--- src/rtl/atm_pkg.sv ---
// Shared encodings for the ATM controller: FSM states, opcodes and error codes.
package atm_pkg;

    localparam logic [2:0] ST_IDLE   = 3'd0;
    localparam logic [2:0] ST_AUTH   = 3'd1;
    localparam logic [2:0] ST_MENU   = 3'd2;
    localparam logic [2:0] ST_EXEC   = 3'd3;
    localparam logic [2:0] ST_RESULT = 3'd4;
    localparam logic [2:0] ST_EJECT  = 3'd5;

    typedef enum logic [2:0] {
        S_IDLE   = ST_IDLE,
        S_AUTH   = ST_AUTH,
        S_MENU   = ST_MENU,
        S_EXEC   = ST_EXEC,
        S_RESULT = ST_RESULT,
        S_EJECT  = ST_EJECT
    } state_e;

    typedef enum logic [2:0] {
        OP_BALANCE  = 3'd0,
        OP_WITHDRAW = 3'd1,
        OP_DEPOSIT  = 3'd2,
        OP_TRANSFER = 3'd3,
        OP_CHPIN    = 3'd4,
        OP_EXIT     = 3'd5
    } opcode_e;

    localparam logic [2:0] ERR_NONE     = 3'd0;
    localparam logic [2:0] ERR_PIN      = 3'd1;
    localparam logic [2:0] ERR_FUNDS    = 3'd2;
    localparam logic [2:0] ERR_OVERFLOW = 3'd3;
    localparam logic [2:0] ERR_LOCKED   = 3'd4;
    localparam logic [2:0] ERR_DEST     = 3'd5;
    localparam logic [2:0] ERR_OPCODE   = 3'd6;
    localparam logic [2:0] ERR_TIMEOUT  = 3'd7;

endpackage

--- src/rtl/atm_acct_bank.sv ---
// Per-account storage: balance, PIN, wrong-PIN tries and lock flag.
// Two balance write ports let a transfer update source and destination in one edge.
module atm_acct_bank
    import atm_pkg::*;
#(
    parameter int ID_W  = 2,
    parameter int PIN_W = 4,
    parameter int BAL_W = 8,
    parameter int TRY_W = 2
) (
    input  logic             clk,
    input  logic             rst,
    input  logic [ID_W-1:0]  ra_id,
    output logic [BAL_W-1:0] ra_bal,
    output logic [PIN_W-1:0] ra_pin,
    output logic [TRY_W-1:0] ra_tries,
    output logic             ra_lock,
    input  logic [ID_W-1:0]  rb_id,
    output logic [BAL_W-1:0] rb_bal,
    input  logic [ID_W-1:0]  wa_id,
    input  logic             wa_bal_en,
    input  logic [BAL_W-1:0] wa_bal,
    input  logic             wa_pin_en,
    input  logic [PIN_W-1:0] wa_pin,
    input  logic             wa_try_en,
    input  logic [TRY_W-1:0] wa_tries,
    input  logic             wa_lock_en,
    input  logic [ID_W-1:0]  wb_id,
    input  logic             wb_bal_en,
    input  logic [BAL_W-1:0] wb_bal
);

    localparam int DEPTH = 1 << ID_W;

    logic [BAL_W-1:0] bal_q  [DEPTH];
    logic [PIN_W-1:0] pin_q  [DEPTH];
    logic [TRY_W-1:0] try_q  [DEPTH];
    logic             lock_q [DEPTH];

    always_ff @(posedge clk or posedge rst) begin
        if (rst) begin
            for (int i = 0; i < DEPTH; i++) begin
                bal_q[i]  <= '0;
                pin_q[i]  <= PIN_W'(i);
                try_q[i]  <= '0;
                lock_q[i] <= 1'b0;
            end
        end else begin
            if (wb_bal_en)  bal_q[wb_id]  <= wb_bal;
            if (wa_bal_en)  bal_q[wa_id]  <= wa_bal;
            if (wa_pin_en)  pin_q[wa_id]  <= wa_pin;
            if (wa_try_en)  try_q[wa_id]  <= wa_tries;
            if (wa_lock_en) lock_q[wa_id] <= 1'b1;
        end
    end

    assign ra_bal   = bal_q[ra_id];
    assign ra_pin   = pin_q[ra_id];
    assign ra_tries = try_q[ra_id];
    assign ra_lock  = lock_q[ra_id];
    assign rb_bal   = bal_q[rb_id];

endmodule

--- src/rtl/atm_ctrl.sv ---
// ATM session controller: card/PIN authentication, menu handshake and account operations.
// Define ATM_TIMEOUT_EN to eject sessions idle for TIMEOUT_CYC cycles in AUTH or MENU.
module atm_ctrl
    import atm_pkg::*;
#(
    parameter int NUM_ACCOUNTS = 4,
    parameter int PIN_W        = 4,
    parameter int BAL_W        = 8,
    parameter int MAX_TRIES    = 3,
    parameter int TIMEOUT_CYC  = 1024,
    localparam int ID_W        = (NUM_ACCOUNTS > 1) ? $clog2(NUM_ACCOUNTS) : 1
) (
    input  logic             clk,
    input  logic             rst,
    input  logic             card_in,
    input  logic [ID_W-1:0]  card_id,
    input  logic             pin_valid,
    input  logic [PIN_W-1:0] pin_in,
    input  logic             exit_req,
    input  logic             op_valid,
    output logic             op_ready,
    input  logic [2:0]       opcode,
    input  logic [BAL_W-1:0] amount,
    input  logic [ID_W-1:0]  dest_id,
    input  logic [PIN_W-1:0] new_pin,
    output logic [BAL_W-1:0] balance,
    output logic             done,
    output logic             err,
    output logic [2:0]       err_code,
    output logic             locked,
    output logic [2:0]       state_o
);

    localparam int TRY_W = $clog2(MAX_TRIES + 1);

    logic [2:0]       state_q;
    logic             card_q;
    logic [ID_W-1:0]  act_id_q;
    logic [2:0]       opc_q;
    logic [BAL_W-1:0] amt_q;
    logic [ID_W-1:0]  dest_q;
    logic [PIN_W-1:0] npin_q;

    logic [ID_W-1:0]  ra_id;
    logic [BAL_W-1:0] ra_bal, rb_bal;
    logic [PIN_W-1:0] ra_pin;
    logic [TRY_W-1:0] ra_tries, tries_inc;
    logic             ra_lock;

    logic             card_fall, pin_match, lock_now, auth_pin, exec_go, timeout;
    logic [BAL_W:0]   src_sum, dst_sum;
    logic             dest_bad;
    logic             exec_err, wr_src, wr_dst;
    logic [2:0]       exec_code;
    logic [BAL_W-1:0] new_src, new_dst;

    // In IDLE the presented card is looked up so a locked account is refused at once.
    assign ra_id     = (state_q == ST_IDLE) ? card_id : act_id_q;
    assign card_fall = card_q & ~card_in;
    assign pin_match = (pin_in == ra_pin);
    assign tries_inc = ra_tries + 1'b1;
    assign lock_now  = (tries_inc >= TRY_W'(MAX_TRIES));
    assign auth_pin  = (state_q == ST_AUTH) && !card_fall && !exit_req && pin_valid;
    assign exec_go   = (state_q == ST_EXEC) && !card_fall;

    assign op_ready  = (state_q == ST_MENU);
    assign locked    = ra_lock;
    assign state_o   = state_q;

    assign src_sum   = {1'b0, ra_bal} + {1'b0, amt_q};
    assign dst_sum   = {1'b0, rb_bal} + {1'b0, amt_q};
    assign dest_bad  = (dest_q == act_id_q) || ({1'b0, dest_q} >= (ID_W + 1)'(NUM_ACCOUNTS));

`ifdef ATM_TIMEOUT_EN
    localparam int TO_W = $clog2(TIMEOUT_CYC + 1);

    logic [TO_W-1:0] to_cnt_q;
    logic            waiting, activity;

    assign waiting  = (state_q == ST_AUTH) || (state_q == ST_MENU);
    assign activity = pin_valid || (op_ready && op_valid);
    assign timeout  = waiting && (to_cnt_q == TO_W'(TIMEOUT_CYC - 1));

    always_ff @(posedge clk or posedge rst) begin
        if (rst)
            to_cnt_q <= '0;
        else if (!waiting || activity)
            to_cnt_q <= '0;
        else if (!timeout)
            to_cnt_q <= to_cnt_q + 1'b1;
    end
`else
    // Never true: sessions wait indefinitely in this build.
    assign timeout = (TIMEOUT_CYC < 0);
`endif

    // Operation evaluation; every check is resolved before any write is enabled.
    always_comb begin
        exec_err  = 1'b0;
        exec_code = ERR_NONE;
        wr_src    = 1'b0;
        wr_dst    = 1'b0;
        new_src   = ra_bal;
        new_dst   = rb_bal;
        case (opcode_e'(opc_q))
            OP_BALANCE, OP_CHPIN, OP_EXIT: begin
            end
            OP_WITHDRAW: begin
                if (amt_q > ra_bal) begin
                    exec_err  = 1'b1;
                    exec_code = ERR_FUNDS;
                end else begin
                    new_src = ra_bal - amt_q;
                    wr_src  = 1'b1;
                end
            end
            OP_DEPOSIT: begin
                if (src_sum[BAL_W]) begin
                    exec_err  = 1'b1;
                    exec_code = ERR_OVERFLOW;
                end else begin
                    new_src = src_sum[BAL_W-1:0];
                    wr_src  = 1'b1;
                end
            end
            OP_TRANSFER: begin
                if (dest_bad) begin
                    exec_err  = 1'b1;
                    exec_code = ERR_DEST;
                end else if (amt_q > ra_bal) begin
                    exec_err  = 1'b1;
                    exec_code = ERR_FUNDS;
                end else if (dst_sum[BAL_W]) begin
                    exec_err  = 1'b1;
                    exec_code = ERR_OVERFLOW;
                end else begin
                    new_src = ra_bal - amt_q;
                    new_dst = dst_sum[BAL_W-1:0];
                    wr_src  = 1'b1;
                    wr_dst  = 1'b1;
                end
            end
            default: begin
                exec_err  = 1'b1;
                exec_code = ERR_OPCODE;
            end
        endcase
    end

    always_ff @(posedge clk or posedge rst) begin
        if (rst) begin
            state_q  <= ST_IDLE;
            card_q   <= 1'b0;
            act_id_q <= '0;
            opc_q    <= '0;
            amt_q    <= '0;
            dest_q   <= '0;
            npin_q   <= '0;
            balance  <= '0;
            done     <= 1'b0;
            err      <= 1'b0;
            err_code <= ERR_NONE;
        end else begin
            card_q   <= card_in;
            done     <= 1'b0;
            err      <= 1'b0;
            err_code <= ERR_NONE;
            case (state_q)
                ST_IDLE: begin
                    if (card_in) begin
                        act_id_q <= card_id;
                        if (ra_lock) begin
                            state_q  <= ST_EJECT;
                            err      <= 1'b1;
                            err_code <= ERR_LOCKED;
                        end else begin
                            state_q <= ST_AUTH;
                        end
                    end
                end
                ST_AUTH: begin
                    if (card_fall || exit_req) begin
                        state_q <= ST_EJECT;
                    end else if (pin_valid) begin
                        if (pin_match) begin
                            state_q <= ST_MENU;
                        end else begin
                            err      <= 1'b1;
                            err_code <= ERR_PIN;
                            if (lock_now) state_q <= ST_EJECT;
                        end
                    end else if (timeout) begin
                        state_q  <= ST_EJECT;
                        err      <= 1'b1;
                        err_code <= ERR_TIMEOUT;
                    end
                end
                ST_MENU: begin
                    if (card_fall || exit_req) begin
                        state_q <= ST_EJECT;
                    end else if (op_valid) begin
                        opc_q   <= opcode;
                        amt_q   <= amount;
                        dest_q  <= dest_id;
                        npin_q  <= new_pin;
                        state_q <= ST_EXEC;
                    end else if (timeout) begin
                        state_q  <= ST_EJECT;
                        err      <= 1'b1;
                        err_code <= ERR_TIMEOUT;
                    end
                end
                ST_EXEC: begin
                    if (card_fall || opc_q == OP_EXIT) begin
                        state_q <= ST_EJECT;
                    end else begin
                        state_q  <= ST_RESULT;
                        done     <= 1'b1;
                        err      <= exec_err;
                        err_code <= exec_code;
                        balance  <= new_src;
                    end
                end
                ST_RESULT: state_q <= card_fall ? ST_EJECT : ST_MENU;
                ST_EJECT:  state_q <= ST_IDLE;
                default:   state_q <= ST_IDLE;
            endcase
        end
    end

    atm_acct_bank #(
        .ID_W  (ID_W),
        .PIN_W (PIN_W),
        .BAL_W (BAL_W),
        .TRY_W (TRY_W)
    ) u_bank (
        .clk        (clk),
        .rst        (rst),
        .ra_id      (ra_id),
        .ra_bal     (ra_bal),
        .ra_pin     (ra_pin),
        .ra_tries   (ra_tries),
        .ra_lock    (ra_lock),
        .rb_id      (dest_q),
        .rb_bal     (rb_bal),
        .wa_id      (act_id_q),
        .wa_bal_en  (exec_go && wr_src),
        .wa_bal     (new_src),
        .wa_pin_en  (exec_go && opc_q == OP_CHPIN),
        .wa_pin     (npin_q),
        .wa_try_en  (auth_pin),
        .wa_tries   (pin_match ? '0 : tries_inc),
        .wa_lock_en (auth_pin && !pin_match && lock_now),
        .wb_id      (dest_q),
        .wb_bal_en  (exec_go && wr_dst),
        .wb_bal     (new_dst)
    );

endmodule

--- config.mk ---
export PLATFORM = ihp-sg13g2
export DESIGN_NAME = atm_ctrl
export DESIGN_NICKNAME = d
export VERILOG_FILES = /design/src/rtl/atm_pkg.sv /design/src/rtl/atm_acct_bank.sv /design/src/rtl/atm_ctrl.sv
export SDC_FILE = /design/constraint.sdc
export NUM_CORES = 1
export LEC_CHECK = 0
export BUFFER_PORTS_ARGS = -buffer_cell sg13g2_buf_2
export CAP_MARGIN = 20
export CORE_ASPECT_RATIO = 1.4
export CORE_MARGIN = 35
export CORE_UTILIZATION = 50
export CTS_CLUSTER_DIAMETER = 60
export DETAILED_ROUTE_END_ITERATION = 8
export PLACE_DENSITY = 0.72
export SYNTH_ARGS = -nofsm -noshare
export SYNTH_HDL_FRONTEND = slang
export SYNTH_SLANG_ARGS = --single-unit
--- constraint.sdc ---
create_clock -name clk -period 2.2 [get_ports clk]
set_input_delay 0.22 -clock clk [delete_from_list [all_inputs] [get_ports clk]]
set_output_delay 0.22 -clock clk [all_outputs]
set_load 0.005 [all_outputs]
--- ihp-sg13g2_excerpts/config.mk ---
# From ihp-sg13g2/config.mk (excerpt)
# A value set with ?= is a default, which the design's own settings replace.
export DONT_USE_CELLS += \
sg13g2_lgcp_1 \
sg13g2_sighold \
sg13g2_slgcp_1 \
sg13g2_dfrbp_2
export IO_PLACER_V ?= Metal2
export IO_PLACER_H ?= Metal3
export MIN_ROUTING_LAYER    ?= Metal2
export MAX_ROUTING_LAYER    ?= Metal5
--- ihp-sg13g2_excerpts/tech.lef ---
# From ihp-sg13g2/lef/sg13g2_tech.lef (excerpt)
LAYER Metal2
  TYPE ROUTING ;
  DIRECTION VERTICAL ;
  PITCH 0.48 ;
  WIDTH 0.20 ;
END Metal2
LAYER Metal3
  TYPE ROUTING ;
  DIRECTION HORIZONTAL ;
  PITCH 0.42 ;
  WIDTH 0.20 ;
END Metal3
LAYER Metal4
  TYPE ROUTING ;
  DIRECTION VERTICAL ;
  PITCH 0.48 ;
  WIDTH 0.20 ;
END Metal4
LAYER Metal5
  TYPE ROUTING ;
  DIRECTION HORIZONTAL ;
  PITCH 0.42 ;
  WIDTH 0.20 ;
END Metal5
# From ihp-sg13g2/lef/sg13g2_stdcell.lef (excerpt)
SITE CoreSite
  CLASS CORE ;
  SIZE 0.48 BY 3.78 ;
END CoreSite
--- ihp-sg13g2_excerpts/setRC.tcl ---
# From ihp-sg13g2/setRC.tcl (excerpt)
# Resistance in kohm and capacitance in pF, per um of wire. Final timing uses extracted values instead.
set_layer_rc -layer Metal2 -resistance 2.53519E-03 -capacitance 1.69121E-04
set_layer_rc -layer Metal3 -resistance 1.54329E-03 -capacitance 1.82832E-04
set_layer_rc -layer Metal4 -resistance 6.31424E-04 -capacitance 1.66454E-04
set_layer_rc -layer Metal5 -resistance 6.84051E-04 -capacitance 8.57431E-05
set_wire_rc -signal -resistance 2.07259E-03 -capacitance 1.73072E-04
set_wire_rc -clock -resistance 2.48603E-03 -capacitance 1.44812E-04
--- ihp-sg13g2_excerpts/cells.lib ---
/* Excerpt of the cell library that the flow read, with its values unchanged. It holds, for a
   selection of cell families, the type with the most instances after synthesis of the first run.
   Some cells of the worst setup path after layout of the first run are included. Delay tables are
   given for some arcs of that path. Everything else is left out. */
/* ihp-sg13g2/lib/sg13g2_stdcell_typ_1p20V_25C.lib */
library (sg13g2_stdcell_typ_1p20V_25C) {
  delay_model : table_lookup;
  capacitive_load_unit (1,pf);
  leakage_power_unit : "1pW";
  time_unit : "1ns";
  voltage_unit : "1V";
  input_threshold_pct_fall : 50;
  input_threshold_pct_rise : 50;
  nom_temperature : 25;
  nom_voltage : 1.2;
  output_threshold_pct_fall : 50;
  output_threshold_pct_rise : 50;
  slew_lower_threshold_pct_fall : 20;
  slew_lower_threshold_pct_rise : 20;
  slew_upper_threshold_pct_fall : 80;
  slew_upper_threshold_pct_rise : 80;
  operating_conditions (sg13g2_stdcell_typ_1p20V_25C) {
    process : 1;
    temperature : 25;
    voltage : 1.2;
  }
  lu_table_template (TIMING_DELAY_7x7ds1) {
    variable_1 : input_net_transition;
    variable_2 : total_output_net_capacitance;
  }
  cell (sg13g2_dfrbpq_1) {
    area : 48.9888;
    cell_leakage_power : 510.516;
    pin (Q) {
      direction : "output";
      function : "IQ";
    }
    pin (CLK) {
      direction : "input";
      capacitance : 0.00276968;
      rise_capacitance : 0.00296935;
      fall_capacitance : 0.00253673;
    }
    pin (D) {
      direction : "input";
      capacitance : 0.00141962;
      rise_capacitance : 0.00140953;
      fall_capacitance : 0.00142972;
    }
    pin (RESET_B) {
      direction : "input";
      capacitance : 0.00508666;
      rise_capacitance : 0.00509659;
      fall_capacitance : 0.00507838;
    }
    ff (IQ,IQN) {
      clear : "RESET_B'";
      clocked_on : "CLK";
      next_state : "D";
    }
  }
  cell (sg13g2_mux2_1) {
    area : 18.144;
    cell_leakage_power : 246.339;
    pin (X) {
      direction : "output";
      function : "(!S*A0)+(S*A1)";
    }
    pin (A0) {
      direction : "input";
      capacitance : 0.00278055;
      rise_capacitance : 0.00282301;
      fall_capacitance : 0.00273808;
    }
    pin (A1) {
      direction : "input";
      capacitance : 0.00288461;
      rise_capacitance : 0.0029269;
      fall_capacitance : 0.00284232;
    }
    pin (S) {
      direction : "input";
      capacitance : 0.00505031;
      rise_capacitance : 0.00509659;
      fall_capacitance : 0.00500403;
    }
  }
  cell (sg13g2_nand2_1) {
    area : 7.2576;
    cell_leakage_power : 81.2456;
    pin (Y) {
      direction : "output";
      function : "!(A*B)";
    }
    pin (A) {
      direction : "input";
      capacitance : 0.00288593;
      rise_capacitance : 0.00292764;
      fall_capacitance : 0.00284422;
    }
    pin (B) {
      direction : "input";
      capacitance : 0.00297812;
      rise_capacitance : 0.00309603;
      fall_capacitance : 0.0028602;
    }
  }
  cell (sg13g2_nand4_1) {
    area : 10.8864;
    pin (Y) {
      direction : "output";
      function : "!(A*B*C*D)";
      timing () {
        related_pin : "A";
        timing_sense : negative_unate;
        timing_type : combinational;
        cell_fall (TIMING_DELAY_7x7ds1) {
          index_1 ("0.0186, 0.0966, 0.174, 0.3294, 0.6408, 1.263, 2.5074");
          index_2 ("0.001, 0.0234, 0.039, 0.0648, 0.108, 0.18, 0.3");
          values ( \
            "0.0571422, 0.23621, 0.358715, 0.560983, 0.899797, 1.46363, 2.40448", \
            "0.0832838, 0.269501, 0.392465, 0.595222, 0.934148, 1.49842, 2.43911", \
            "0.101703, 0.302745, 0.426483, 0.629321, 0.968394, 1.53301, 2.47339", \
            "0.128065, 0.362824, 0.492718, 0.69756, 1.03638, 1.60097, 2.54196", \
            "0.166688, 0.458366, 0.607765, 0.829731, 1.17673, 1.74079, 2.68016", \
            "0.222943, 0.598115, 0.783269, 1.04512, 1.43144, 2.02012, 2.9652", \
            "0.306275, 0.798252, 1.03454, 1.36326, 1.83016, 2.50546, 3.51282" \
          );
        }
      }
    }
    pin (A) {
      direction : "input";
      capacitance : 0.00287103;
      rise_capacitance : 0.00290247;
      fall_capacitance : 0.00283958;
    }
    pin (B) {
      direction : "input";
      capacitance : 0.00301034;
      rise_capacitance : 0.00310698;
      fall_capacitance : 0.00291369;
    }
    pin (C) {
      direction : "input";
      capacitance : 0.00302907;
      rise_capacitance : 0.00313842;
      fall_capacitance : 0.00291972;
    }
    pin (D) {
      direction : "input";
      capacitance : 0.00299934;
      rise_capacitance : 0.00312127;
      fall_capacitance : 0.00287742;
    }
  }
  cell (sg13g2_nor2_1) {
    area : 7.2576;
    cell_leakage_power : 82.9235;
    pin (Y) {
      direction : "output";
      function : "!(A+B)";
    }
    pin (A) {
      direction : "input";
      capacitance : 0.00304068;
      rise_capacitance : 0.00301218;
      fall_capacitance : 0.00306918;
    }
    pin (B) {
      direction : "input";
      capacitance : 0.00291906;
      rise_capacitance : 0.00299277;
      fall_capacitance : 0.00284534;
    }
  }
  cell (sg13g2_o21ai_1) {
    area : 9.072;
    cell_leakage_power : 126.64;
    pin (Y) {
      direction : "output";
      function : "!((A1+A2)*B1)";
    }
    pin (A1) {
      direction : "input";
      capacitance : 0.00337155;
      rise_capacitance : 0.00346418;
      fall_capacitance : 0.00327892;
    }
    pin (A2) {
      direction : "input";
      capacitance : 0.0033406;
      rise_capacitance : 0.00352754;
      fall_capacitance : 0.00315366;
    }
    pin (B1) {
      direction : "input";
      capacitance : 0.00320963;
      rise_capacitance : 0.00329962;
      fall_capacitance : 0.00311964;
    }
  }
  cell (sg13g2_or4_1) {
    area : 14.5152;
    pin (X) {
      direction : "output";
      function : "(A+B+C+D)";
      timing () {
        related_pin : "D";
        timing_sense : positive_unate;
        timing_type : combinational;
        cell_rise (TIMING_DELAY_7x7ds1) {
          index_1 ("0.0186, 0.0966, 0.174, 0.3294, 0.6408, 1.263, 2.5074");
          index_2 ("0.001, 0.0234, 0.039, 0.0648, 0.108, 0.18, 0.3");
          values ( \
            "0.0574762, 0.123888, 0.167365, 0.239111, 0.358926, 0.557942, 0.890009", \
            "0.0945454, 0.161884, 0.205527, 0.277155, 0.396781, 0.59688, 0.928503", \
            "0.11793, 0.186683, 0.230225, 0.301847, 0.421452, 0.620943, 0.953191", \
            "0.150864, 0.222901, 0.266401, 0.337648, 0.457208, 0.656792, 0.988949", \
            "0.195099, 0.276421, 0.319606, 0.390295, 0.50983, 0.708066, 1.0403", \
            "0.250594, 0.348036, 0.392031, 0.462779, 0.581346, 0.780264, 1.11152", \
            "0.313451, 0.435825, 0.485233, 0.557206, 0.676973, 0.875791, 1.20862" \
          );
        }
      }
    }
    pin (A) {
      direction : "input";
      capacitance : 0.00258785;
      rise_capacitance : 0.00260102;
      fall_capacitance : 0.00257468;
    }
    pin (B) {
      direction : "input";
      capacitance : 0.00249715;
      rise_capacitance : 0.00253225;
      fall_capacitance : 0.00246206;
    }
    pin (C) {
      direction : "input";
      capacitance : 0.00246439;
      rise_capacitance : 0.00251537;
      fall_capacitance : 0.00241342;
    }
    pin (D) {
      direction : "input";
      capacitance : 0.00238229;
      rise_capacitance : 0.00248657;
      fall_capacitance : 0.00227801;
    }
  }
}
# [Cells and area after synthesis of the first run, for the excerpt's cell types]
[synth_cells_by_type] cell_type="mux2_1" count=107 area_um2=1941.4
[synth_cells_by_type] cell_type="dfrbpq_1" count=96 area_um2=4702.9
[synth_cells_by_type] cell_type="nand2_1" count=63 area_um2=457.2
[synth_cells_by_type] cell_type="o21ai_1" count=49 area_um2=444.5
[synth_cells_by_type] cell_type="nor2_1" count=39 area_um2=283.0
[synth_cells_by_type] cell_type="nand4_1" count=7 area_um2=76.2
[synth_cells_by_type] cell_type="or4_1" count=2 area_um2=29.0
[synth_cells_by_type] cell_type="types not in the excerpt (30)" count=331 area_um2=4074.7
[synth_cells_by_type] cell_type="total" count=694 area_um2=12009.1

# [Cell delays on the worst setup path of the routed design of the first run]
# Extracted parasitics: loads include the wires, and delays are computed at the effective capacitance, not at the whole load.
[layout_path_start] path_type="reg-to-reg" launch_clk_at_ns=0.2893
[layout_arcs] cell_type="dfrbpq_1" arc="CLK to Q" edges="rise to rise" wire_delay_in_ns=0.0000 in_slew_ns=0.0282 fanout=8 load_cap_pF=0.0529 cell_delay_ns=0.3077
[layout_arcs] cell_type="mux2_1" arc="S to X" edges="rise to fall" wire_delay_in_ns=0.0005 in_slew_ns=0.2187 fanout=1 load_cap_pF=0.0040 cell_delay_ns=0.2109
[layout_arcs] cell_type="nor3_1" arc="C to Y" edges="fall to rise" wire_delay_in_ns=0.0000 in_slew_ns=0.0384 fanout=2 load_cap_pF=0.0155 cell_delay_ns=0.1922
[layout_arcs] cell_type="or4_1" arc="D to X" edges="rise to rise" wire_delay_in_ns=0.0001 in_slew_ns=0.2239 fanout=3 load_cap_pF=0.0196 cell_delay_ns=0.1863
[layout_arcs] cell_type="buf_1" arc="A to X" edges="rise to rise" wire_delay_in_ns=0.0005 in_slew_ns=0.0908 fanout=2 load_cap_pF=0.0070 cell_delay_ns=0.0981
[layout_arcs] cell_type="nand3_1" arc="C to Y" edges="rise to fall" wire_delay_in_ns=0.0000 in_slew_ns=0.0394 fanout=3 load_cap_pF=0.0110 cell_delay_ns=0.1248
[layout_arcs] cell_type="nand4_1" arc="B to Y" edges="fall to rise" wire_delay_in_ns=0.0001 in_slew_ns=0.1216 fanout=1 load_cap_pF=0.0053 cell_delay_ns=0.0814
[layout_arcs] cell_type="nand4_1" arc="B to Y" edges="rise to fall" wire_delay_in_ns=0.0000 in_slew_ns=0.0589 fanout=2 load_cap_pF=0.0169 cell_delay_ns=0.2132
[layout_arcs] cell_type="a21oi_2" arc="A2 to Y" edges="fall to rise" wire_delay_in_ns=0.0004 in_slew_ns=0.2140 fanout=2 load_cap_pF=0.0270 cell_delay_ns=0.1898
[layout_arcs] cell_type="a21oi_2" arc="B1 to Y" edges="rise to fall" wire_delay_in_ns=0.0008 in_slew_ns=0.1495 fanout=4 load_cap_pF=0.0303 cell_delay_ns=0.1082
[layout_arcs] cell_type="buf_8" arc="A to X" edges="fall to fall" wire_delay_in_ns=0.0003 in_slew_ns=0.1192 fanout=7 load_cap_pF=0.0582 cell_delay_ns=0.1274
[layout_arcs] cell_type="buf_1" arc="A to X" edges="fall to fall" wire_delay_in_ns=0.0006 in_slew_ns=0.0390 fanout=1 load_cap_pF=0.0091 cell_delay_ns=0.0814
[layout_arcs] cell_type="buf_8" arc="A to X" edges="fall to fall" wire_delay_in_ns=0.0000 in_slew_ns=0.0374 fanout=2 load_cap_pF=0.0154 cell_delay_ns=0.0770
[layout_arcs] cell_type="nand2_2" arc="B to Y" edges="fall to rise" wire_delay_in_ns=0.0003 in_slew_ns=0.0219 fanout=1 load_cap_pF=0.0034 cell_delay_ns=0.0292
[layout_arcs] cell_type="nand4_1" arc="A to Y" edges="rise to fall" wire_delay_in_ns=0.0000 in_slew_ns=0.0286 fanout=1 load_cap_pF=0.0064 cell_delay_ns=0.1041
[layout_arcs] cell_type="buf_4" arc="A to X" edges="fall to fall" wire_delay_in_ns=0.0001 in_slew_ns=0.1115 fanout=5 load_cap_pF=0.0299 cell_delay_ns=0.1249
[layout_arcs] cell_type="mux2_1" arc="A1 to X" edges="fall to fall" wire_delay_in_ns=0.0004 in_slew_ns=0.0388 fanout=1 load_cap_pF=0.0052 cell_delay_ns=0.1193
[layout_path_end] arrival_ns=2.6693 required_ns=2.3840 path_slack_ns=-0.2853

==> flow_summary.yaml, run 1 <==
placement:
  dp_worst_setup_slack_ns: -0.313
  final_wtd_congestion: 0.522
  post-place-cells: 837
  io_buffer_count: 46
  dpl_cell_area_um2: 13100
  detailed_place_hpwl_um: 21000
floorplanning:
  rows: 47
  design.die.area_um2: 50900
  fp.dieW_um: 201
  start_util: 0.518
  tap_cells: 0
  ioPinCount: 47
  die_y_um: 253
  placeableCoreArea_um2: 23200
routing:
  detailroute.via_count: 6360
  detailedRoute.firstIterationViolations: 462
  avgViaCountPerCell: 6.92
  routedWlPerCell_um: 31.2
  remaining_drc_errors: 0
  final_antenna_net_count: 0
  first_pass_iters: 5
  routed_wirelength_um: 28600
pwr:
  share_comb_of_total_power: 0.526
  total_leakage_power_nw: 641
  cellInternalPower_mw: 6.60
  p_switching_mw: 3.53
  switching_share: 0.349
  pwr-share-seq: 0.314
  power_per_cell_area_nw_per_um2: 680
  overall_power_consumption_mw: 10.1
  irDropWorstVdd_uv: 31200
  share_of_total_power_in_the_clock_network: 0.160
sta:
  hold-worst-slack_ns: 0.0756
  worstMarginPinSlew_ns: 0.437
  timing_hold_violations_final: 0
  fanout_violations: 1
  final_setup_violation_count: 43
  min_period_over_period: 1.13
  skew_ns: 0.0149
  unrepaired_setup_endpoints_after_global_routing: "true"
  achievable-frequency_mhz: 402
  postLayoutSetupSlackWorst_ns: -0.285
  relSlewSlack: 0.826
  finalSetupTns_ns: -9.39
  timing.final.max_slew_violations: 0
  period_minus_ws_final_ns: 2.49
grt:
  metal4_track_demand_over_resource: 0.0104
  metal3_usage_in_global_routing: 0.0969
  gr-usage-all-layers: 0.0727
  grt_pass1_vias: 6076
  gr-max-usage-layer: "Metal2"
  grt_start_max_net_pins: 17
  grt_first_pass_wirelength_um: 42700
  globalRouteOverflowTotal: 0
  metal2_resource_use_gr: 0.193
  number_of_antenna_violations_at_the_first_check_in_global_routing: 0
finish:
  fill_cells: 1091
  finish.cell_count_without_fillers: 919
  finish.net_count: 950
  area_growth_pct: 24.1
  final_layout_size_suffix_gt1_frac: 0.196
  postLayoutCellArea_um2: 14900
  finalCoreUtilization: 0.642
  antenna_diode_count: 0
logic_synthesis:
  syn_nets: 723
  post_synthesis_register_bit_count: 96
  yosys_warnings: 1
  post_synth_inst_count: 694
  synthesis.area_per_instance_um2: 17.3
  cell_type_contributing_the_most_total_cell_area_after_synthesis: "dfrbpq_1"
  share_of_the_synthesized_area_in_the_top_cell_type: 0.392
  synth_seq_area_share: 0.392
  ys_types: 37
  syn-cell-area_um2: 12000
  synth.top_cells.by_area: "dfrbpq_1 39%, mux2_1 16%, mux4_1 7.3%"
critical_path:
  critical_path_arrival_ns: 2.67
  setup.worst_path.class: "flop to flop"
  critical_path_peak_fanout: 8
  worstSetupEndpointType: "flop"
  startpoint_type: "flop"
  required_ns: 2.38
clock_tree:
  h-tree-depth: 4
  cts_root_buf: "buf_8"
  tritoncts: "built"
  clkSinkCount: 96
  tritoncts.num_buffers: 17
  worstSkewPairLatency_ns: 0.30
  cts.path.max_buffers: 2
  clk_pin_slew_ns: 0.03
min_path:
  min_path_type: "input port to flop"
outcome:
  run_status: "finished, violations left"
  violations: "max-fanout violations, negative setup slack"
run:
  maxCapViolations: 0
==> worst max-delay path, cell delays in order, from the launching register on <==
cell and delay, ns:
dfrbpq_1 0.31, mux2_1 0.21, nor3_1 0.19, or4_1 0.19, buf_1 0.10, nand3_1 0.12
nand4_1 0.08, nand4_1 0.21, a21oi_2 0.19, a21oi_2 0.11, buf_8 0.13, buf_1 0.08
buf_8 0.08, nand2_2 0.03, nand4_1 0.10, buf_4 0.12, mux2_1 0.12
==> worst paths after layout <==
| kind | cells past startpoint | slack [ns] | from | to |
|---|---|---|---|---|
| hold reg to reg | 1 | 0.29 | u_bank.lock_q[3] | u_bank.lock_q[3] |
| hold / removal | 3 | 0.08 | opcode[2] | opc_q[2] |
| max in group asynchronous | 5 | 1.27 | rst | u_bank.bal_q[8] |
| min in group asynchronous | 2 | 0.29 | rst | npin_q[3] |
| setup reg to reg | 16 | -0.29 | act_id_q[0] | u_bank.bal_q[7] |
| setup / recovery | 16 | -0.29 | act_id_q[0] | u_bank.bal_q[7] |
==> layer usage <==
metal   vias up  wire length (µm)
Metal5        -                 0
Metal4        0              2370
Metal3      318             10800
Metal2     3033             15500
Metal1     3009                 -
==> registers in the layout, indices dropped and copies added, names as in the netlist <==
register       flops
balance            8
done               1
state_o            3
err_code           3
u_bank.bal_q      32
npin_q             4
act_id_q           2
amt_q              8
u_bank.lock_q      4
u_bank.pin_q      16
err                1
dest_q             2
u_bank.try_q       8
card_q             1
opc_q              3
==> power by group through the flow <==
stage | logic [mW] | registers [mW] | clock network (mW)
floorplan | 3.42 | 3.04 | 0
global placement | 4.23 | 3.17 | 0
detailed placement | 4.37 | 3.19 | 0
CTS | 4.74 | 3.18 | 1.64
global route | 5.74 | 3.23 | 1.70
finish | 5.33 | 3.19 | 1.62
==> synth_stat cells, drive strengths merged <==
cell	count
mux2	108
nand3	15
nand2	63
nand2b	17
nor2	41
mux4	23
a221oi	12
and3	5
a22oi	12
or3	5
or2	8
nand3b	3
dfrbpq	96
buf	61
and4	2
nor2b	9
o21ai	49
nor4	12
inv	40
a21o	11
and2	12
nor3	14
a21oi	40
or4	2
xor2	5
xnor2	22
nand4	7
==> cells by family (layout without fill, tap and decap cells) <==
family | after synthesis | after routing | synth area share
xor gates and xnor gates | 27 | 27 | 0.0326
and+or+nand+nor | 215 | 215 | 0.158
buffers and inverters | 101 | 326 | 0.0760
AOI/OAI and AO/OA | 124 | 124 | 0.105
muxes | 131 | 131 | 0.236
DFF | 96 | 96 | 0.392
==> placed cells by master, fill, tap and decap left out, types with 12 or more instances in the layout <==
cell      synthesis  layout
buf_8             7      31
a221oi_1         12      12
and2_1           12      12
nand2_1          63      56
xnor2_1          22      22
buf_1            26     156
a21oi_2           2      14
inv_1            39      39
nand3_1          15      15
nor2_1           39      35
a21oi_1          38      26
mux4_1           23      23
dfrbpq_1         96      94
a22oi_1          12      12
buf_2            18      79
mux2_1          107     104
o21ai_1          49      49
nand2b_1         17      17
buf_16            1      16
==> area by class of cell <==
type                            instances  area (µm²)  share of cell area
Clock buffer                           17         749              0.0503
Inverter                               40         220              0.0147
Multi-Input combinational cell        497        6610               0.443
Sequential cell                        96        4710               0.316
Timing Repair Buffer                  269        2620               0.176
==> repair_timing <==
action / 4_1_cts / 5_1_grt
gates resized for setup: 43 / 55
hold endpoints to repair: 1 / 0
pin swaps: 36 / 45
hold buffers: 1 / 0
cloned: 0 / 0
setup endpoints to repair: 58 / 58
setup buffers: 39 / 36
(Power assumes the default switching activity.)
==> inputs of run 2 (changes only) <==
--- a/config.mk
+++ b/config.mk
@@ -12,7 +12,7 @@
 export CORE_UTILIZATION = 50
 export CTS_CLUSTER_DIAMETER = 60
 export DETAILED_ROUTE_END_ITERATION = 8
-export PLACE_DENSITY = 0.72
+export PLACE_DENSITY = 0.77
 export SYNTH_ARGS = -nofsm -noshare
 export SYNTH_HDL_FRONTEND = slang
 export SYNTH_SLANG_ARGS = --single-unit
==> flow_summary.yaml, run 2 (synthesis results as in run 1) <==
grt:
  grt_first_pass_wirelength_um: 43300
  grt_start_max_net_pins: 17
  gr-usage-all-layers: 0.0740
  grt_pass1_vias: 6114
  number_of_antenna_violations_at_the_first_check_in_global_routing: 0
  globalRouteOverflowTotal: 0
sta:
  min_period_over_period: 1.13
  achievable-frequency_mhz: 403
  timing.final.max_slew_violations: 0
  postLayoutSetupSlackWorst_ns: -0.281
  period_minus_ws_final_ns: 2.48
  worstMarginPinSlew_ns: 0.426
  timing_hold_violations_final: 0
  fanout_violations: 1
  skew_ns: 0.00456
  relSlewSlack: 0.830
  unrepaired_setup_endpoints_after_global_routing: "true"
  final_setup_violation_count: 41
finish:
  reg_top3: "u_bank.bal_q (32), u_bank.pin_q (16)"
  largest_register_ffs: 32
  multiInputGateArea_um2: 6530
  antenna_diode_count: 0
  final_layout_size_suffix_gt1_frac: 0.170
  regMostFlops: "u_bank.bal_q"
  most_common_cell_after_layout_fill_and_taps_aside: "buf_1"
  seqCellArea_um2: 4710
  finalCoreUtilization: 0.622
  postLayoutCellArea_um2: 14400
  fill_cells: 1131
  mostFrequentLayoutCells: "151 x buf_1, 104 x mux2_1, 94 x dfrbpq_1"
  finish.net_count: 930
  area_growth_pct: 20.2
critical_path:
  critical_path_arrival_ns: 2.66
  startpoint_type: "flop"
  required_ns: 2.38
  critical_path_peak_fanout: 6
  worstSetupEndpointType: "flop"
  setup.worst_path.class: "flop to flop"
routing:
  metal2_wire_length_um: 15200
  detailroute.via_count: 6291
  routedWlPerCell_um: 31.4
  routed_wirelength_um: 28200
  first_pass_iters: 5
  avgViaCountPerCell: 7.00
  remaining_drc_errors: 0
  maxUsedRoutingLayer: "Metal4"
  detailedRoute.firstIterationViolations: 549
  metal3_wirelength_um: 10200
  final_antenna_net_count: 0
  metal4WireLength_um: 2820
pwr:
  pwr-share-seq: 0.322
  irDropWorstVdd_uv: 10900
  share_of_total_power_in_the_clock_network: 0.163
  share_comb_of_total_power: 0.515
  total_leakage_power_nw: 657
  switching_share: 0.352
  p_switching_mw: 3.45
  power_per_cell_area_nw_per_um2: 681
  cellInternalPower_mw: 6.37
min_path:
  min_path_type: "input port to flop"
clock_tree:
  clk_pin_slew_ns: 0.03
  cts.path.max_buffers: 2
  worstSkewPairLatency_ns: 0.30
  clkSinkCount: 96
  cts_root_buf: "buf_8"
  tritoncts.num_buffers: 17
  h-tree-depth: 4
  tritoncts: "built"
  ctsHoldBuffers: 0
floorplanning:
  tap_cells: 0
  rows: 47
  design.die.area_um2: 50900
  ioPinCount: 47
  start_util: 0.518
  die_y_um: 253
  placeableCoreArea_um2: 23200
  fp.dieW_um: 201
placement:
  detailed_place_hpwl_um: 21500
  final_wtd_congestion: 0.497
  io_buffer_count: 46
  dpl_cell_area_um2: 13100
outcome:
  run_status: "finished, violations left"
  violations: "max-fanout violations, negative setup slack"
run:
  maxCapViolations: 0
-- run 2: through the flow --
step	total power [mW]	hold slack, ns	setup slack, ns	setup TNS [ns]	std cells
floorplan	6.47	0.252	-0.0147	-0.0871	694
global placement	7.49	0.272	-0.210	-6.61	841
finish	9.83	0.0442	-0.281	-8.47	899
CTS	9.61	0.0269	-0.187	-5.95	892
detailed placement	7.69	0.278	-0.294	-8.90	841
global route	10.4	0.0220	-0.412	-14.19	899
-- run 2: layer usage --
layer | global-route usage | vias up
Metal1 | - | 2959
Metal2 | 0.205 | 2928
Metal3 | 0.0953 | 404
Metal4 | 0.00643 | 0
Metal5 | 0 | -
-- run 2: path summary, 6_finish.rpt --
path,from,to,slack [ns],cells past startpoint
worst min-delay path,card_in,card_q,0.04,1
worst max register to register,state_o[1],u_bank.bal_q[22],-0.28,15
worst min register to register,u_bank.lock_q[3],u_bank.lock_q[3],0.28,1
max in group asynchronous,rst,state_o[2],1.31,5
min in group asynchronous,rst,u_bank.bal_q[20],0.42,3
worst max-delay path,state_o[1],u_bank.bal_q[22],-0.28,15
-- run 2: worst max-delay path: stages, from the launching register on --
cell,delay (ns)
dfrbpq_2,0.19
nor3_2,0.12
buf_8,0.11
mux2_2,0.23
buf_8,0.11
mux4_1,0.17
buf_1,0.10
a22oi_1,0.12
and3_1,0.16
o21ai_1,0.14
a21oi_2,0.17
a21oi_2,0.10
buf_2,0.11
nor4_2,0.20
buf_2,0.15
mux2_1,0.17
-- run 2: power by group through the flow --
| stage | Sequential, mW | Combinational [mW] | Clock [mW] |
|---|---|---|---|
| 3_5_place_dp | 3.17 | 4.52 | 0 |
| 3_3_place_gp | 3.15 | 4.34 | 0 |
| 4_1_cts | 3.15 | 4.84 | 1.62 |
| 5_1_grt | 3.20 | 5.48 | 1.68 |
| 6_report | 3.16 | 5.06 | 1.61 |
| 2_1_floorplan | 3.04 | 3.42 | 0 |
-- run 2: final cells by class --
| cell class | instances | area share |
|---|---|---|
| Timing Repair Buffer | 249 | 0.155 |
| Inverter | 40 | 0.0152 |
| Sequential cell | 96 | 0.326 |
| Multi-Input combinational cell | 497 | 0.452 |
| Clock buffer | 17 | 0.0519 |
-- run 2: repair_timing --
item / in CTS / in global routing
endpoints found under the setup margin: 43 / 58
setup buffers: 36 / 10
resized for setup: 32 / 20
pin swaps: 23 / 20
cloned: 0 / 0
==> inputs of run 3 (changes only) <==
==> constraint.sdc (replaced) <==
create_clock -name clk -period 2.2 [get_ports clk]
set_input_delay 0 -clock clk [delete_from_list [all_inputs] [get_ports clk]]
set_output_delay 0 -clock clk [all_outputs]
set_load 0.005 [all_outputs]
==> flow_summary.yaml, run 3 (synthesis results as in run 1) <==
sta:
  finalSetupTns_ns: -8.33
  unrepaired_setup_endpoints_after_global_routing: "true"
  relSlewSlack: 0.846
  worstMarginPinSlew_ns: 0.386
  timing.final.max_slew_violations: 0
  postLayoutSetupSlackWorst_ns: -0.255
  timing_hold_violations_final: 0
  achievable-frequency_mhz: 407
  final_setup_violation_count: 40
  min_period_over_period: 1.12
  fanout_violations: 1
  hold-worst-slack_ns: 0.0228
  period_minus_ws_final_ns: 2.46
  skew_ns: 0.00489
routing:
  routed_wirelength_um: 28300
  remaining_drc_errors: 0
  routedWlPerCell_um: 30.7
  avgViaCountPerCell: 7.02
  first_pass_iters: 5
  detailroute.via_count: 6479
  detailedRoute.firstIterationViolations: 588
  final_antenna_net_count: 0
floorplanning:
  tap_cells: 0
  rows: 47
  placeableCoreArea_um2: 23200
  die_y_um: 253
  ioPinCount: 47
  fp.dieW_um: 201
  design.die.area_um2: 50900
  start_util: 0.518
critical_path:
  worstSetupEndpointType: "flop"
  worst_r2r_src: "state_o[2]"
  required_ns: 2.38
  critical_path_peak_fanout: 5
  critical_path_arrival_ns: 2.63
  startpoint_type: "flop"
  cp-startpoint: "state_o[2]"
  setup.worst_path.class: "flop to flop"
clock_tree:
  clkSinkCount: 96
  clk_pin_slew_ns: 0.03
  tritoncts: "built"
  cts_root_buf: "buf_8"
  worstSkewPairLatency_ns: 0.30
  cts.path.max_buffers: 2
  tritoncts.num_buffers: 17
  h-tree-depth: 4
placement:
  final_wtd_congestion: 0.494
  detailed_place_hpwl_um: 20800
  io_buffer_count: 46
  post-place-cells: 832
pwr:
  overall_power_consumption_mw: 10.0
  total_leakage_power_nw: 651
  irDropWorstVdd_uv: 9790
  power_per_cell_area_nw_per_um2: 672
finish:
  fill_cells: 1041
  antenna_diode_count: 0
  finish.net_count: 954
  most_common_cell_after_layout_fill_and_taps_aside: "buf_1"
  reg_top3: "u_bank.bal_q (32), u_bank.pin_q (16)"
  finish.cell_count_without_fillers: 923
  largest_register_ffs: 32
  final_layout_size_suffix_gt1_frac: 0.173
  mostFrequentLayoutCells: "155 x buf_1, 104 x mux2_1, 91 x dfrbpq_1"
  regMostFlops: "u_bank.bal_q"
  area_growth_pct: 23.9
grt:
  globalRouteOverflowTotal: 0
  grt_pass1_vias: 6126
  gr-usage-all-layers: 0.0715
  grt_first_pass_wirelength_um: 42300
  grt_start_max_net_pins: 17
  number_of_antenna_violations_at_the_first_check_in_global_routing: 0
outcome:
  run_status: "finished, violations left"
  violations: "max-fanout violations, negative setup slack"
run:
  maxCapViolations: 0
min_path:
  startpoint_of_the_lowest_slack_hold_path: "pin_valid"
  min_path_type: "input port to flop"
-- run 3: final timing paths --
check,endpoint,slack [ns],cells after the start
worst max-delay path,u_bank.bal_q[15],-0.26,14
worst min-delay path,u_bank.try_q[3],0.02,3
min in group asynchronous,u_bank.bal_q[12],0.04,2
max in group asynchronous,opc_q[2],1.42,5
worst max register to register,u_bank.bal_q[15],-0.26,14
worst min register to register,u_bank.pin_q[5],0.28,2
-- run 3: metrics by stage --
stage / utilization / setup slack, ns / cell area [µm²]
after detailed placement: 0.561 / -0.284 / 13000
after global routing: 0.642 / -0.377 / 14900
final: 0.642 / -0.255 / 14900
after global placement: 0.561 / -0.160 / 13000
after CTS: 0.632 / -0.0907 / 14700
after floorplan: - / -0.0147 / 12100
-- run 3: per-layer routing --
layer   track usage  wire (µm)  vias up
Metal2        0.199      15200     3049
Metal5            0          0        -
Metal1            -          -     3007
Metal3       0.0914      10200      423
Metal4      0.00601       2950        0
-- run 3: repair_timing --
item,4_1_cts,5_1_grt
endpoints found under the hold margin,20,0
gates resized for setup,42,26
hold buffers,19,0
cloned,0,0
pin swaps,20,29
endpoints found under the setup margin,47,44
setup buffers,44,16
-- run 3: area by class of cell --
cell class,instances,area [µm²],area share
multi-input cells,497,6560,0.441
flip-flops and latches,96,4710,0.317
repair buffers,273,2640,0.177
clock buffers,17,749,0.0504
inverters,40,220,0.0148
-- run 3: worst max-delay path: stages (launching register included) --
cell,delay [ns]
dfrbpq_2,0.18
nor3_2,0.11
buf_8,0.10
mux2_2,0.22
buf_8,0.10
mux4_1,0.25
or2_1,0.13
nand4_1,0.17
o21ai_1,0.19
buf_1,0.13
a21oi_2,0.12
buf_2,0.11
nor4_2,0.18
buf_2,0.16
mux2_1,0.17
-- run 3: power by group --
part	switching, mW	internal, mW	total (mW)
combinational	2.73	2.48	5.21
clock	0.526	1.09	1.61
sequential	0.263	2.92	3.18
